<file path="src/rtl/wb_select_buf.sv">
// Write-back source select feeding a 2-entry in-order buffer toward the register file.
// Optional `WB_SELECT_FWD_EN adds a forwarding lookup over the held entries.
module wb_select_buf #(
    parameter int WIDTH  = 16,
    parameter int ADDR_W = 4,
    parameter int IMM_W  = 4
) (
    input  logic              clk,
    input  logic              rst_n,
    input  logic              in_valid,
    output logic              in_ready,
    input  logic              is_loadi,
    input  logic [IMM_W-1:0]  imm,
    input  logic [1:0]        shift_ctrl,
    input  logic [WIDTH-1:0]  shift_out,
    input  logic              jump,
    input  logic [WIDTH-1:0]  pc_link,
    input  logic              copy_reg,
    input  logic [WIDTH-1:0]  reg1_data,
    input  logic [WIDTH-1:0]  alu_result,
    input  logic [ADDR_W-1:0] dest,
    output logic              wb_valid,
    input  logic              wb_ready,
    output logic [ADDR_W-1:0] wb_addr,
    output logic [WIDTH-1:0]  wb_data,
    output logic [1:0]        occupancy
`ifdef WB_SELECT_FWD_EN
    ,
    input  logic [ADDR_W-1:0] fwd_addr,
    output logic              fwd_hit,
    output logic [WIDTH-1:0]  fwd_data
`endif
);

    typedef enum logic [1:0] {
        EMPTY = 2'd0,
        ONE   = 2'd1,
        FULL  = 2'd2
    } state_t;

    state_t            state;
    logic [WIDTH-1:0]  sel_data;
    logic [ADDR_W-1:0] addr0, addr1;
    logic [WIDTH-1:0]  data0, data1;
    logic              push, pop;

    always_comb begin
        if (is_loadi)
            sel_data = WIDTH'(imm);
        else if (shift_ctrl != 2'b00)
            sel_data = shift_out;
        else if (jump)
            sel_data = pc_link;
        else if (copy_reg)
            sel_data = reg1_data;
        else
            sel_data = alu_result;
    end

    // Outputs decode only registered state, so there is no input-to-output path.
    assign in_ready  = (state != FULL);
    assign wb_valid  = (state != EMPTY);
    assign wb_addr   = addr0;
    assign wb_data   = data0;
    assign occupancy = state;

    assign push = in_valid && in_ready;
    assign pop  = wb_valid && wb_ready;

    // Slot 0 is always the head; slot 1 holds the younger entry when FULL.
    always_ff @(posedge clk or negedge rst_n) begin
        if (!rst_n) begin
            state <= EMPTY;
            addr0 <= '0;
            data0 <= '0;
            addr1 <= '0;
            data1 <= '0;
        end else begin
            case (state)
                EMPTY: begin
                    if (push) begin
                        addr0 <= dest;
                        data0 <= sel_data;
                        state <= ONE;
                    end
                end
                ONE: begin
                    if (push && pop) begin
                        addr0 <= dest;
                        data0 <= sel_data;
                    end else if (push) begin
                        addr1 <= dest;
                        data1 <= sel_data;
                        state <= FULL;
                    end else if (pop) begin
                        state <= EMPTY;
                    end
                end
                FULL: begin
                    if (pop) begin
                        addr0 <= addr1;
                        data0 <= data1;
                        state <= ONE;
                    end
                end
                default: state <= EMPTY;
            endcase
        end
    end

`ifdef WB_SELECT_FWD_EN
    // Youngest match wins: check slot 1 before the head.
    always_comb begin
        fwd_hit  = 1'b0;
        fwd_data = '0;
        if (state == FULL && addr1 == fwd_addr) begin
            fwd_hit  = 1'b1;
            fwd_data = data1;
        end else if (state != EMPTY && addr0 == fwd_addr) begin
            fwd_hit  = 1'b1;
            fwd_data = data0;
        end
    end
`endif

endmodule

</file>
<file path="config.mk">
export PLATFORM = ihp-sg13g2
export DESIGN_NAME = wb_select_buf
export DESIGN_NICKNAME = d
export VERILOG_FILES = /design/src/rtl/wb_select_buf.sv
export SDC_FILE = /design/constraint.sdc
export NUM_CORES = 1
export LEC_CHECK = 0
export ABC_AREA = 1
export BUFFER_PORTS_ARGS = -buffer_cell sg13g2_buf_2
export CAP_MARGIN = 10
export CELL_PAD_IN_SITES_DETAIL_PLACEMENT = 0
export CELL_PAD_IN_SITES_GLOBAL_PLACEMENT = 1
export CORE_MARGIN = 17
export CORE_UTILIZATION = 38
export CTS_BUF_LIST = sg13g2_buf_4 sg13g2_buf_8
export DETAILED_ROUTE_END_ITERATION = 10
export PLACE_DENSITY_LB_ADDON = 0.12
export SETUP_SLACK_MARGIN = 0.3
export SLEW_MARGIN = 20
export SYNTH_ARGS = -nofsm -noshare
export SYNTH_HDL_FRONTEND = slang
export SYNTH_SLANG_ARGS = --single-unit
</file>
<file path="constraint.sdc">
create_clock -name clk -period 1.2 [get_ports clk]
set_input_delay 0.06 -clock clk [delete_from_list [all_inputs] [get_ports clk]]
set_output_delay 0.06 -clock clk [all_outputs]
set_load 0.05 [all_outputs]
</file>
<file path="ihp-sg13g2_excerpts/config.mk">
# From ihp-sg13g2/config.mk (excerpt)
# The design's config.mk overrides what is set with ?=.
export DONT_USE_CELLS += \
sg13g2_lgcp_1 \
sg13g2_sighold \
sg13g2_slgcp_1 \
sg13g2_dfrbp_2
export MIN_ROUTING_LAYER    ?= Metal2
export MAX_ROUTING_LAYER    ?= Metal5
</file>
<file path="ihp-sg13g2_excerpts/tech.lef">
# From ihp-sg13g2/lef/sg13g2_tech.lef (excerpt)
LAYER Metal2
  TYPE ROUTING ;
  DIRECTION VERTICAL ;
  PITCH 0.48 ;
  WIDTH 0.20 ;
END Metal2
LAYER Metal3
  TYPE ROUTING ;
  DIRECTION HORIZONTAL ;
  PITCH 0.42 ;
  WIDTH 0.20 ;
END Metal3
LAYER Metal4
  TYPE ROUTING ;
  DIRECTION VERTICAL ;
  PITCH 0.48 ;
  WIDTH 0.20 ;
END Metal4
LAYER Metal5
  TYPE ROUTING ;
  DIRECTION HORIZONTAL ;
  PITCH 0.42 ;
  WIDTH 0.20 ;
END Metal5
# From ihp-sg13g2/lef/sg13g2_stdcell.lef (excerpt)
SITE CoreSite
  CLASS CORE ;
  SIZE 0.48 BY 3.78 ;
END CoreSite
</file>
<file path="ihp-sg13g2_excerpts/setRC.tcl">
# From ihp-sg13g2/setRC.tcl (excerpt)
# Resistance in kohm and capacitance in pF, per um of wire. Final timing uses extracted values instead.
set_layer_rc -layer Metal2 -resistance 2.53519E-03 -capacitance 1.69121E-04
set_layer_rc -layer Metal3 -resistance 1.54329E-03 -capacitance 1.82832E-04
set_layer_rc -layer Metal4 -resistance 6.31424E-04 -capacitance 1.66454E-04
set_layer_rc -layer Metal5 -resistance 6.84051E-04 -capacitance 8.57431E-05
set_wire_rc -signal -resistance 2.07259E-03 -capacitance 1.73072E-04
set_wire_rc -clock -resistance 2.48603E-03 -capacitance 1.44812E-04
</file>
<file path="ihp-sg13g2_excerpts/cells.lib">
/* Parts of the Liberty data used for synthesis and timing (excerpt, values as in the source). It
   holds, for a selection of cell families, the type with the most total area after synthesis of the
   first run. It also covers part of the worst setup path after layout of the first run. Delay
   tables are given for some arcs of that path. Everything else is left out. */
/* ihp-sg13g2/lib/sg13g2_stdcell_typ_1p20V_25C.lib */
library (sg13g2_stdcell_typ_1p20V_25C) {
  delay_model : table_lookup;
  capacitive_load_unit (1,pf);
  leakage_power_unit : "1pW";
  time_unit : "1ns";
  voltage_unit : "1V";
  nom_temperature : 25;
  nom_voltage : 1.2;
  operating_conditions (sg13g2_stdcell_typ_1p20V_25C) {
    process : 1;
    temperature : 25;
    voltage : 1.2;
  }
  lu_table_template (TIMING_DELAY_7x7ds1) {
    variable_1 : input_net_transition;
    variable_2 : total_output_net_capacitance;
  }
  cell (sg13g2_a21oi_1) {
    area : 9.072;
    cell_leakage_power : 114.477;
    pin (Y) {
      direction : "output";
      function : "!((A1*A2)+B1)";
    }
    pin (A1) {
      direction : "input";
      capacitance : 0.00301392;
      rise_capacitance : 0.00298592;
      fall_capacitance : 0.00304192;
    }
    pin (A2) {
      direction : "input";
      capacitance : 0.00304949;
      rise_capacitance : 0.00309582;
      fall_capacitance : 0.00300316;
    }
    pin (B1) {
      direction : "input";
      capacitance : 0.00287829;
      rise_capacitance : 0.0029488;
      fall_capacitance : 0.00280779;
    }
  }
  cell (sg13g2_buf_8) {
    area : 23.5872;
    pin (X) {
      direction : "output";
      function : "A";
      timing () {
        related_pin : "A";
        timing_sense : positive_unate;
        timing_type : combinational;
        cell_fall (TIMING_DELAY_7x7ds1) {
          index_1 ("0.0186, 0.0966, 0.174, 0.3294, 0.6408, 1.263, 2.5074");
          index_2 ("0.001, 0.1872, 0.312, 0.5184, 0.864, 1.44, 2.4");
          values ( \
            "0.0630408, 0.128584, 0.164302, 0.222447, 0.319423, 0.480942, 0.749679", \
            "0.100198, 0.166951, 0.202729, 0.260967, 0.357986, 0.519298, 0.787991", \
            "0.124937, 0.193854, 0.229647, 0.287936, 0.384826, 0.546217, 0.814808", \
            "0.160674, 0.234479, 0.270332, 0.328381, 0.425315, 0.58644, 0.855168", \
            "0.209615, 0.292884, 0.329405, 0.386781, 0.483137, 0.643491, 0.912004", \
            "0.270826, 0.368124, 0.405768, 0.465241, 0.5607, 0.720198, 0.98756", \
            "0.347584, 0.465706, 0.509064, 0.569767, 0.666411, 0.82741, 1.09411" \
          );
        }
      }
    }
    pin (A) {
      direction : "input";
      capacitance : 0.00856578;
      rise_capacitance : 0.00870885;
      fall_capacitance : 0.00842272;
    }
  }
  cell (sg13g2_dfrbpq_1) {
    area : 48.9888;
    cell_leakage_power : 510.516;
    pin (Q) {
      direction : "output";
      function : "IQ";
    }
    pin (CLK) {
      direction : "input";
      capacitance : 0.00276968;
      rise_capacitance : 0.00296935;
      fall_capacitance : 0.00253673;
    }
    pin (D) {
      direction : "input";
      capacitance : 0.00141962;
      rise_capacitance : 0.00140953;
      fall_capacitance : 0.00142972;
    }
    pin (RESET_B) {
      direction : "input";
      capacitance : 0.00508666;
      rise_capacitance : 0.00509659;
      fall_capacitance : 0.00507838;
    }
    ff (IQ,IQN) {
      clear : "RESET_B'";
      clocked_on : "CLK";
      next_state : "D";
    }
  }
  cell (sg13g2_nand2_1) {
    area : 7.2576;
    cell_leakage_power : 81.2456;
    pin (Y) {
      direction : "output";
      function : "!(A*B)";
      timing () {
        related_pin : "A";
        timing_sense : negative_unate;
        timing_type : combinational;
        cell_rise (TIMING_DELAY_7x7ds1) {
          index_1 ("0.0186, 0.0966, 0.174, 0.3294, 0.6408, 1.263, 2.5074");
          index_2 ("0.001, 0.0234, 0.039, 0.0648, 0.108, 0.18, 0.3");
          values ( \
            "0.022718, 0.0868603, 0.130096, 0.20142, 0.320847, 0.520133, 0.85146", \
            "0.0437056, 0.129513, 0.174291, 0.246105, 0.365471, 0.565524, 0.89649", \
            "0.0541793, 0.163308, 0.213434, 0.287968, 0.407899, 0.606988, 0.938816", \
            "0.0673349, 0.215685, 0.278617, 0.36541, 0.493274, 0.695091, 1.0268", \
            "0.0822709, 0.29173, 0.37664, 0.49014, 0.644312, 0.865312, 1.20561", \
            "0.0964593, 0.388683, 0.511224, 0.665425, 0.871485, 1.1448, 1.53076", \
            "0.10454, 0.507495, 0.681373, 0.905076, 1.19194, 1.56387, 2.05647" \
          );
        }
      }
    }
    pin (A) {
      direction : "input";
      capacitance : 0.00288593;
      rise_capacitance : 0.00292764;
      fall_capacitance : 0.00284422;
    }
    pin (B) {
      direction : "input";
      capacitance : 0.00297812;
      rise_capacitance : 0.00309603;
      fall_capacitance : 0.0028602;
    }
  }
  cell (sg13g2_nor2_1) {
    area : 7.2576;
    cell_leakage_power : 82.9235;
    pin (Y) {
      direction : "output";
      function : "!(A+B)";
    }
    pin (A) {
      direction : "input";
      capacitance : 0.00304068;
      rise_capacitance : 0.00301218;
      fall_capacitance : 0.00306918;
    }
    pin (B) {
      direction : "input";
      capacitance : 0.00291906;
      rise_capacitance : 0.00299277;
      fall_capacitance : 0.00284534;
    }
  }
  cell (sg13g2_nor2_2) {
    area : 10.8864;
    pin (Y) {
      direction : "output";
      function : "!(A+B)";
      timing () {
        related_pin : "B";
        timing_sense : negative_unate;
        timing_type : combinational;
        cell_rise (TIMING_DELAY_7x7ds1) {
          index_1 ("0.0186, 0.0966, 0.174, 0.3294, 0.6408, 1.263, 2.5074");
          index_2 ("0.001, 0.0234, 0.039, 0.0648, 0.108, 0.18, 0.3");
          values ( \
            "0.0310609, 0.0993172, 0.144975, 0.219761, 0.344584, 0.552478, 0.899323", \
            "0.0515849, 0.133242, 0.179925, 0.255235, 0.380412, 0.588677, 0.935714", \
            "0.062146, 0.161613, 0.212425, 0.289809, 0.415365, 0.623506, 0.970105", \
            "0.0767924, 0.204997, 0.266687, 0.354271, 0.486423, 0.696637, 1.04305", \
            "0.0960221, 0.26652, 0.346924, 0.456857, 0.612191, 0.839146, 1.19266", \
            "0.121341, 0.34647, 0.454533, 0.599503, 0.797765, 1.07213, 1.46405", \
            "0.153764, 0.45101, 0.594452, 0.790402, 1.05603, 1.41106, 1.90204" \
          );
        }
      }
    }
    pin (A) {
      direction : "input";
      capacitance : 0.00580332;
      rise_capacitance : 0.0057576;
      fall_capacitance : 0.00584904;
    }
    pin (B) {
      direction : "input";
      capacitance : 0.00560432;
      rise_capacitance : 0.00575112;
      fall_capacitance : 0.00545751;
    }
  }
  cell (sg13g2_o21ai_1) {
    area : 9.072;
    cell_leakage_power : 126.64;
    pin (Y) {
      direction : "output";
      function : "!((A1+A2)*B1)";
    }
    pin (A1) {
      direction : "input";
      capacitance : 0.00337155;
      rise_capacitance : 0.00346418;
      fall_capacitance : 0.00327892;
    }
    pin (A2) {
      direction : "input";
      capacitance : 0.0033406;
      rise_capacitance : 0.00352754;
      fall_capacitance : 0.00315366;
    }
    pin (B1) {
      direction : "input";
      capacitance : 0.00320963;
      rise_capacitance : 0.00329962;
      fall_capacitance : 0.00311964;
    }
  }
}
</file>
* Yosys cells after proc, flatten, opt, wreduce, memory -nomap -nowiden
Cells that the tools add are included.
** Word-level totals
- Register bits after elaboration :: 42
- Bits of input ports :: 81
** Cells by class
- Equality and inequality tests :: 8
- Muxes and demuxes :: 18
- Bitwise operators :: 1
- Reduce and logical (&&, ||, !) cells :: 10
** Operators with widths (number)
- 16-bit two-way mux :: 7
- 16-bit one-hot mux with 3 select lines :: 1
- 4-bit two-way mux :: 3
- 4-bit one-hot mux with 3 select lines :: 1
- 2-bit two-way mux :: 5
- 2-bit inequality test (second input constant) :: 5
- 4-bit AND reduction :: 2
- 2-bit one-hot mux with 3 select lines :: 1
- 2-bit nonzero test :: 2
- 1-bit logical AND :: 3
- 3-bit inequality test (second input constant) :: 1
- 3-bit AND reduction :: 1
- 3-bit nonzero test :: 1
- 2-bit by 1-bit equality test with 1-bit output (second input constant) :: 1
- 2-bit equality test (second input constant) :: 1
- 2-bit zero test :: 1
- 1-bit inverter :: 1

* Longest topological paths before layout
Gate-level depths: netlist of the first run.
- Depth after elaboration :: 6
- Gate-level depth with buffers :: 10
- Mapped depth without buffers :: 9

* Least setup slack after synthesis of the first run
Ideal clock, no wire load.
- Kind :: flip-flop to flip-flop
- Start :: register state[0] (netlist: occupancy[0])
- End :: register data0[11] (netlist: wb_data[11])
- Library setup time :: 0.120 ns
- Arrival time :: 0.973 ns
- Required time :: 1.080 ns
- Setup slack :: 0.107 ns
- Cell stages (with the launch flop) :: 7
- Buffers on the path :: 1
- Cell sequence :: dfrbpq_1 > nor2_2 > inv_1 > buf_1 > nand2_1 > nand2b_1 > nand2_1
** On the way
- Word-level cells in the longest chain between the ends :: 5
- Elaborated cells between the ends (all ways) :: 14
- Classes of those cells :: eq/ne (6); mux (1); reduce/logical (7)
** Ends and longest elaborated chain
- start, declared :: line 41 : state_t state;
- start signal, assigned :: line 73 : state <= EMPTY;
- start signal, assigned :: line 84 : state <= ONE;
- start signal, assigned :: line 94 : state <= FULL;
- 2-bit inequality test * :: line 61 : assign in_ready = (state != FULL);
- net in_ready :: line 11 : output logic in_ready,
- 1-bit logical AND * :: line 67 : assign push = in_valid && in_ready;
- 1-bit logical AND :: line 88 : if (push && pop) begin
- 2-bit inequality test (no source line)
- 4-bit AND reduction (no source line) *
- end signal, assigned :: line 83 : data0 <= sel_data;
- end signal, assigned :: line 90 : data0 <= sel_data;
- end signal, assigned :: line 102 : data0 <= data1;
- end, declared :: line 44 : logic [WIDTH-1:0] data0, data1;
Mark *: on every way through the listed nets, which the timed path passes. The rest lies on a longest branch.
A chain may end at the register's enable or synchronous reset.

* Final worst setup path of the first run
- Start :: register state[1] (netlist: occupancy[1])
- End :: register data0[3] (netlist: wb_data[3])
** On the way
- Word-level cells in the longest chain between the ends :: 5
- Elaborated cells between the ends (all ways) :: 14
- Classes of those cells :: eq/ne (6); mux (1); reduce/logical (7)
** Ends and longest elaborated chain (line)
- 2-bit inequality test / 2-bit nonzero test (equally long branches) :: 61, 62
- 1-bit logical AND (on tied branches) :: 67, 68
- 1-bit logical AND :: 88
- 2-bit inequality test (no source line)
- 4-bit AND reduction (no source line)
Several ways; a longest one is shown, not always the timed one.

* Cells and area after synthesis of the first run, for the excerpt's cell types
** Instances and area
- dfrbpq_1 :: number 42, total area 2057.5 um^2
- nand2_1 :: number 93, total area 675.0 um^2
- o21ai_1 :: number 58, total area 526.2 um^2
- nor2_1 :: number 40, total area 290.3 um^2
- a21oi_1 :: number 30, total area 272.2 um^2
- buf_8 :: number 2, total area 47.2 um^2
- nor2_2 :: number 3, total area 32.7 um^2
- other types (10) :: number 96, total area 736.6 um^2
- total :: number 364, total area 4637.6 um^2

* Cell delays on the worst setup path of the routed design of the first run
Loads are pin plus wire capacitance. Wire resistance can move a delay away from a plain table lookup.
** Launch
- Kind :: flip-flop to flip-flop
- Clock arrival at the launching flip-flop :: 0.2267 ns
** Arcs
- dfrbpq_2 :: pins CLK -> Q, edges rise -> rise, wire delay to the input 0.0000 ns, input slew 0.0418 ns, fanout 2, output load 0.0153 pF, cell delay 0.2010 ns
- inv_4 :: pins A -> Y, edges rise -> fall, wire delay to the input 0.0001 ns, input slew 0.0440 ns, fanout 5, output load 0.0228 pF, cell delay 0.0368 ns
- nor2_2 :: pins B -> Y, edges fall -> rise, wire delay to the input 0.0002 ns, input slew 0.0269 ns, fanout 3, output load 0.0190 pF, cell delay 0.0890 ns
- a21oi_2 :: pins B1 -> Y, edges rise -> fall, wire delay to the input 0.0002 ns, input slew 0.0942 ns, fanout 1, output load 0.0065 pF, cell delay 0.0484 ns
- nor2_2 :: pins B -> Y, edges fall -> rise, wire delay to the input 0.0001 ns, input slew 0.0411 ns, fanout 4, output load 0.0257 pF, cell delay 0.1157 ns
- inv_2 :: pins A -> Y, edges rise -> fall, wire delay to the input 0.0003 ns, input slew 0.1210 ns, fanout 3, output load 0.0173 pF, cell delay 0.0693 ns
- buf_8 :: pins A -> X, edges fall -> fall, wire delay to the input 0.0002 ns, input slew 0.0494 ns, fanout 8, output load 0.0618 pF, cell delay 0.0988 ns
- buf_8 :: pins A -> X, edges fall -> fall, wire delay to the input 0.0011 ns, input slew 0.0381 ns, fanout 2, output load 0.0075 pF, cell delay 0.0746 ns
- nand2_1 :: pins A -> Y, edges fall -> rise, wire delay to the input 0.0000 ns, input slew 0.0192 ns, fanout 1, output load 0.0038 pF, cell delay 0.0308 ns
- nand2_1 :: pins A -> Y, edges rise -> fall, wire delay to the input 0.0000 ns, input slew 0.0318 ns, fanout 1, output load 0.0029 pF, cell delay 0.0421 ns
** End of the path
- Arrival time :: 1.0353 ns
- Required time :: 1.3169 ns
- Setup slack :: 0.2816 ns

==> impl_metrics.ini, run 1 <==
[sta]
finalSetupViolCount = 0
skew_ps = 3.09
rsz0062_at_grt = true
slew-limit-headroom = 0.903
finalCriticalPeriod_ps = 918
setup_slack_ps = 282
post-route-period-util = 0.765
hold_viol_final = 0
drv_fanout = 0
fin_tns_setup_ps = 0
fmax_mhz = 1090
worst_slew_pin_slew_ps = 244
final_max_slew_viol_count = 0

[routing]
wire_per_inst_um = 20.8
firstDrtPassIters = 4
drt_iter0_markers = 96
post-route-drc-count = 0
dr_total_vias = 2615
final_antenna_net_count = 0
wirelength_um = 10600
via_per_inst = 5.12

[place]
port_buffers = 104
hpwl_um = 8650
place_congestion = 0.551
post-place-ws_ps = 178

[layout]
area_growth_syn_to_layout_pct = 31.7
final_nets = 588
drive_gt1_frac = 0.311
n_antenna_cell = 0

[run]
cap_violations = 0

[outcome]
status = completed

[global_routing]
antenna_found_initial = 0
grt_max_degree = 9
grt_overflow = 0
track_usage = 0.0704
grt_pass1_vias = 2815
grt_first_pass_wirelength_um = 16700

[power]
power_density_mw_per_mm2 = 777
ir_worst_vdd_mv = 14.2
p_comb_frac = 0.306
finalPower_mw = 4.75
leakage_nw = 372
pwr-share-clk = 0.128
netSwitchingPower_mw = 1.38
power_frac_seq = 0.566
swShare = 0.291
internal-power_mw = 3.37

[floorplan]
dieArea_mm2 = 0.0209
tap_cells = 0
die_w_um = 144
coreArea_mm2 = 0.0116
start_util = 0.399
row_count = 28
num_io_pins = 105
die_h_um = 144

[synth]
ys.flop_type = dfrbpq_1
netlist_area_mm2 = 0.00464
syn_avg_cell_area_um2 = 12.7
synth.net_count = 445
synthTopCellsByCount = nand2_1, o21ai_1, dfrbpq_1, nor2_1, inv_1
synth_cells = 364
yosysTopAreaCell = dfrbpq_1
synth_area_leaders = dfrbpq_1, nand2_1, o21ai_1
yosysMostFrequentCell = nand2_1
synth_cell_types = 17
synth_top_area_share = 0.444
yosysWarnings = 1
seq_area_frac_synth = 0.444
synth_seq_cells = 42

[setup_path]
cpPeakStageDelay_ps = 200
startpoint_type = flop
cp_data_required_time_ps = 1320
critPathTopFamily = buffers and inverters
arrival_ps = 1040
cp-end-kind = flop
cp_max_fo = 8
worstPathBufferInverterCount = 4
crit_chain = inv_4, nor2_2, a21oi_2, nor2_2, inv_2, buf_8, buf_8, nand2_1, nand2_1
crit_type = flop to flop
slowest_stage = dfrbpq_2

[clock_network]
cts.clk_slew.worst_paths_ps = 40
cts_tree = done
cts_sinks = 42
clockBufferDepth = 2
insertion_delay_ps = 230
cts_buffers = 9
ctsRootBufferMaster = buf_4
htree_levels = 3

[worst_hold_path]
hp-class = input pin to flop
worst paths after layout:
kind	cells past startpoint	slack [ps]	to	startpoint
max in group asynchronous	3	740	data1[12]	rst_n
min in group asynchronous	1	90	data1[6]	rst_n
setup / recovery	9	280	wb_data[3]	occupancy[1]
hold reg to reg	2	290	wb_data[2]	wb_data[2]
setup reg to reg	9	280	wb_data[3]	occupancy[1]
hold / removal	3	20	addr1[0]	dest[0]
worst register-to-register path: stages, from the launching register on:
cell and delay [ps]:
dfrbpq_2 200, inv_4 40, nor2_2 90, a21oi_2 50, nor2_2 120, inv_2 70, buf_8 100, buf_8 80
nand2_1 30, nand2_1 40
cell type report:
type,count,area [µm²]
Timing Repair Buffer,156,1490
Multi-Input combinational cell,258,2160
Fill cell,722,5530
Sequential cell,42,2060
Clock inverter,6,32.7
Inverter,40,234
Clock buffer,9,131
state kept, by name (all words and copies together), names as in the netlist:
name and cells:
wb_addr 4, data1 16, wb_data 16, addr1 4, occupancy 2
cells by family (layout without fill, tap and decap cells):
logic type	Yosys count	in the layout	synth area share
flops	42	42	0.444
simple gates	170	170	0.282
buf+inv	64	211	0.102
compound gates	88	88	0.172
power by group through the flow:
stage,clock [mW],sequential [mW],combinational [mW]
2_1_floorplan,0,3.06,0.528
3_3_place_gp,0,2.71,1.33
3_5_place_dp,0,2.71,1.34
4_1_cts,0.628,2.69,1.43
5_1_grt,0.688,2.72,1.58
6_report,0.609,2.69,1.45
stage by stage:
step                area [µm²]  utilization  instances  hold WS, ps
floorplan                 4650            -        364          141
global placement          5670        0.487        487          225
detailed placement        5670        0.487        487          226
CTS                       6020        0.517        510         9.32
global route              6110        0.525        511         5.27
finish                    6110        0.525        511         19.6
what timing repair did:
action / in CTS / in global routing
endpoints found under the hold margin: 3 / 1
hold buffers: 3 / 1
pin swaps: 8 / 8
gates resized for setup: 25 / 15
setup buffers: 5 / 0
endpoints found under the setup margin: 37 / 32
cell usage in the layout (no fill, tap or decap), drive strengths merged:
cell and instances:
a21oi 30, buf 161, dfrbpq 42, dlygate4sd3 4, inv 46, nand2 93, nand2b 16, nand3 5
nand4 1, nor2 43, nor3 12, o21ai 58
layer usage:
metal	track usage	wire length (µm)	up-vias
Metal5	0	0	-
Metal4	0	76	0
Metal3	0.133	5680	11
Metal2	0.150	4880	1128
Metal1	-	-	1476
Power figures use the tool's default switching activity.
==> inputs of run 2 (changes only) <==
--- a/config.mk
+++ b/config.mk
@@ -11,7 +11,7 @@
 export CELL_PAD_IN_SITES_DETAIL_PLACEMENT = 0
 export CELL_PAD_IN_SITES_GLOBAL_PLACEMENT = 1
 export CORE_MARGIN = 17
-export CORE_UTILIZATION = 38
+export CORE_UTILIZATION = 34
 export CTS_BUF_LIST = sg13g2_buf_4 sg13g2_buf_8
 export DETAILED_ROUTE_END_ITERATION = 10
 export PLACE_DENSITY_LB_ADDON = 0.12
==> constraint.sdc (replaced) <==
create_clock -name clk -period 0.8 [get_ports clk]
set_input_delay 0.04 -clock clk [delete_from_list [all_inputs] [get_ports clk]]
set_output_delay 0.04 -clock clk [all_outputs]
set_load 0.05 [all_outputs]
==> run 2 against run 1 <==
  * The flow now finishes with violations (negative setup slack)
  * First-iteration DRC count is 7.3% higher
  * Sequential cell count did not move
  * Non-clock buffer count grew 44
  * Critical path depth is the same
  * Die area grew 8.9%
  * Design area grew 20%
  * Utilization up 3.2 points
  * Sequential share of layout area shrank 5.2 points
  * Total power is 74% higher
  * Critical endpoint is now wb_addr[3]
  * Largest cell class is now non-clock buffers
==> impl_metrics.ini, run 2 (synthesis gave the netlist of run 1 again) <==
[power]
power_density_mw_per_mm2 = 1120
finalPower_mw = 8.24
leakage_nw = 428
ir_worst_vdd_mv = 44.0

[sta]
worst_slew_pin_slew_ps = 230
rsz0062_at_grt = true
setup_slack_ps = -155
fmax_mhz = 1050
hold_viol_final = 0
fin_tns_setup_ps = -5390
skew_ps = 5.97
post-route-period-util = 1.19
finalCriticalPeriod_ps = 955
slew-limit-headroom = 0.908
final_max_slew_viol_count = 0
drv_fanout = 0
finalSetupViolCount = 43

[outcome]
status = complete, but fails checks
violations = negative setup slack

[clock_network]
ctsRootBufferMaster = buf_4
htree_levels = 3
holdBufCountCts = 4
cts_tree = done
insertion_delay_ps = 230
cts_sinks = 42
cts.clk_slew.worst_paths_ps = 40
cts_buffers = 9
clockBufferDepth = 2

[global_routing]
grt_overflow = 0
grt_pass1_vias = 3096
antenna_found_initial = 0
grt_first_pass_wirelength_um = 18000
grt_max_degree = 9
track_usage = 0.0710

[place]
place_congestion = 0.559
dpl_cell_area_mm2 = 0.00607
hpwl_um = 9160
port_buffers = 104
dp.cells = 508

[routing]
final_antenna_net_count = 0
wirelength_um = 11800
drt_iter0_markers = 103
via_per_inst = 4.91
firstDrtPassIters = 4
dr_total_vias = 2727
wire_per_inst_um = 21.2
post-route-drc-count = 0

[layout]
stdcell_area_mm2 = 0.00733
final_nets = 632
layout_common_cells = buf_2, nand2_1, o21ai_1, buf_1, buf_8
instances_no_fill = 555
n_antenna_cell = 0
postLayoutCoreUtil = 0.557
fillers = 749
drive_gt1_frac = 0.389
area_growth_syn_to_layout_pct = 58.1
mostFrequentLayoutCell = buf_2

[floorplan]
coreArea_mm2 = 0.0132
die_h_um = 151
dieArea_mm2 = 0.0227
start_util = 0.352
tap_cells = 0
die_w_um = 151
row_count = 30
num_io_pins = 105

[setup_path]
cp-end-kind = flop
slowest_stage = dfrbpq_2
critPathTopFamily = buffers and inverters
crit_type = flop to flop
cpPeakStageDelay_ps = 200
worstPathBufferInverterCount = 5
cp_max_fo = 8
startpoint_type = flop
cp_data_required_time_ps = 910
arrival_ps = 1060
crit_chain = inv_4, nor2_2, buf_1, buf_2, buf_8, buf_16, nand2_2, o21ai_1, a21oi_1

[worst_hold_path]
hp-class = input pin to flop

[run]
cap_violations = 0
-- run 2: cell count changes in the layout (fill, tap and decap cells not counted), moves of 17 or more --
cell,delta
dfrbpq_1,-17
buf_8,+38
buf_2,-26
dfrbpq_2,+17
buf_1,+21
-- run 2: final cells by class --
cell class,count,area (µm²),area share
multi-input cells,258,2230,0.304
inverters,40,234,0.0319
clock inverters,6,32.7,0.00445
flip-flops and latches,42,2090,0.285
repair buffers,200,2620,0.357
clock buffers,9,131,0.0178
-- run 2: power by group --
part	internal (mW)	switching, mW
clock network	0.435	0.477
registers	3.86	0.317
logic	1.65	1.51
total	5.94	2.30
-- run 2: path summary, 6_finish.rpt --
path,startpoint,to,slack (ps),cells after the start
worst max-delay path,occupancy[1],wb_addr[3],-160,9
worst min-delay path,wb_ready,occupancy[1],10,2
worst max register to register,occupancy[1],wb_addr[3],-160,9
worst min register to register,data1[1],data1[1],290,2
max in group asynchronous,rst_n,data1[4],430,2
min in group asynchronous,rst_n,wb_data[0],70,1
-- run 2: timing repair --
action	in CTS	in global routing
gates resized for setup	103	23
pin swaps	16	9
hold endpoints to repair	5	1
setup buffers	20	8
setup endpoints to repair	66	66
-- run 2: per-stage QoR --
stage / hold slack [ps] / setup slack [ps]
CTS: -13.4 / -157
global route: -6.14 / -230
floorplan: 121 / -116
detailed placement: 203 / -150
global placement: 203 / -121
finish: 14.3 / -155
-- run 2: worst register-to-register path: cells and delay by family (launching register included) --
kind	cells	stage delay (ps)
compound gates	2	140
buf+inv	5	360
simple gates	2	140
flops	1	200
-- run 2: layer usage --
layer   global-route usage  routed length [µm]
Metal5                   0                   0
Metal3               0.132                5900
Metal2               0.153                5820
Metal4                   0                  58
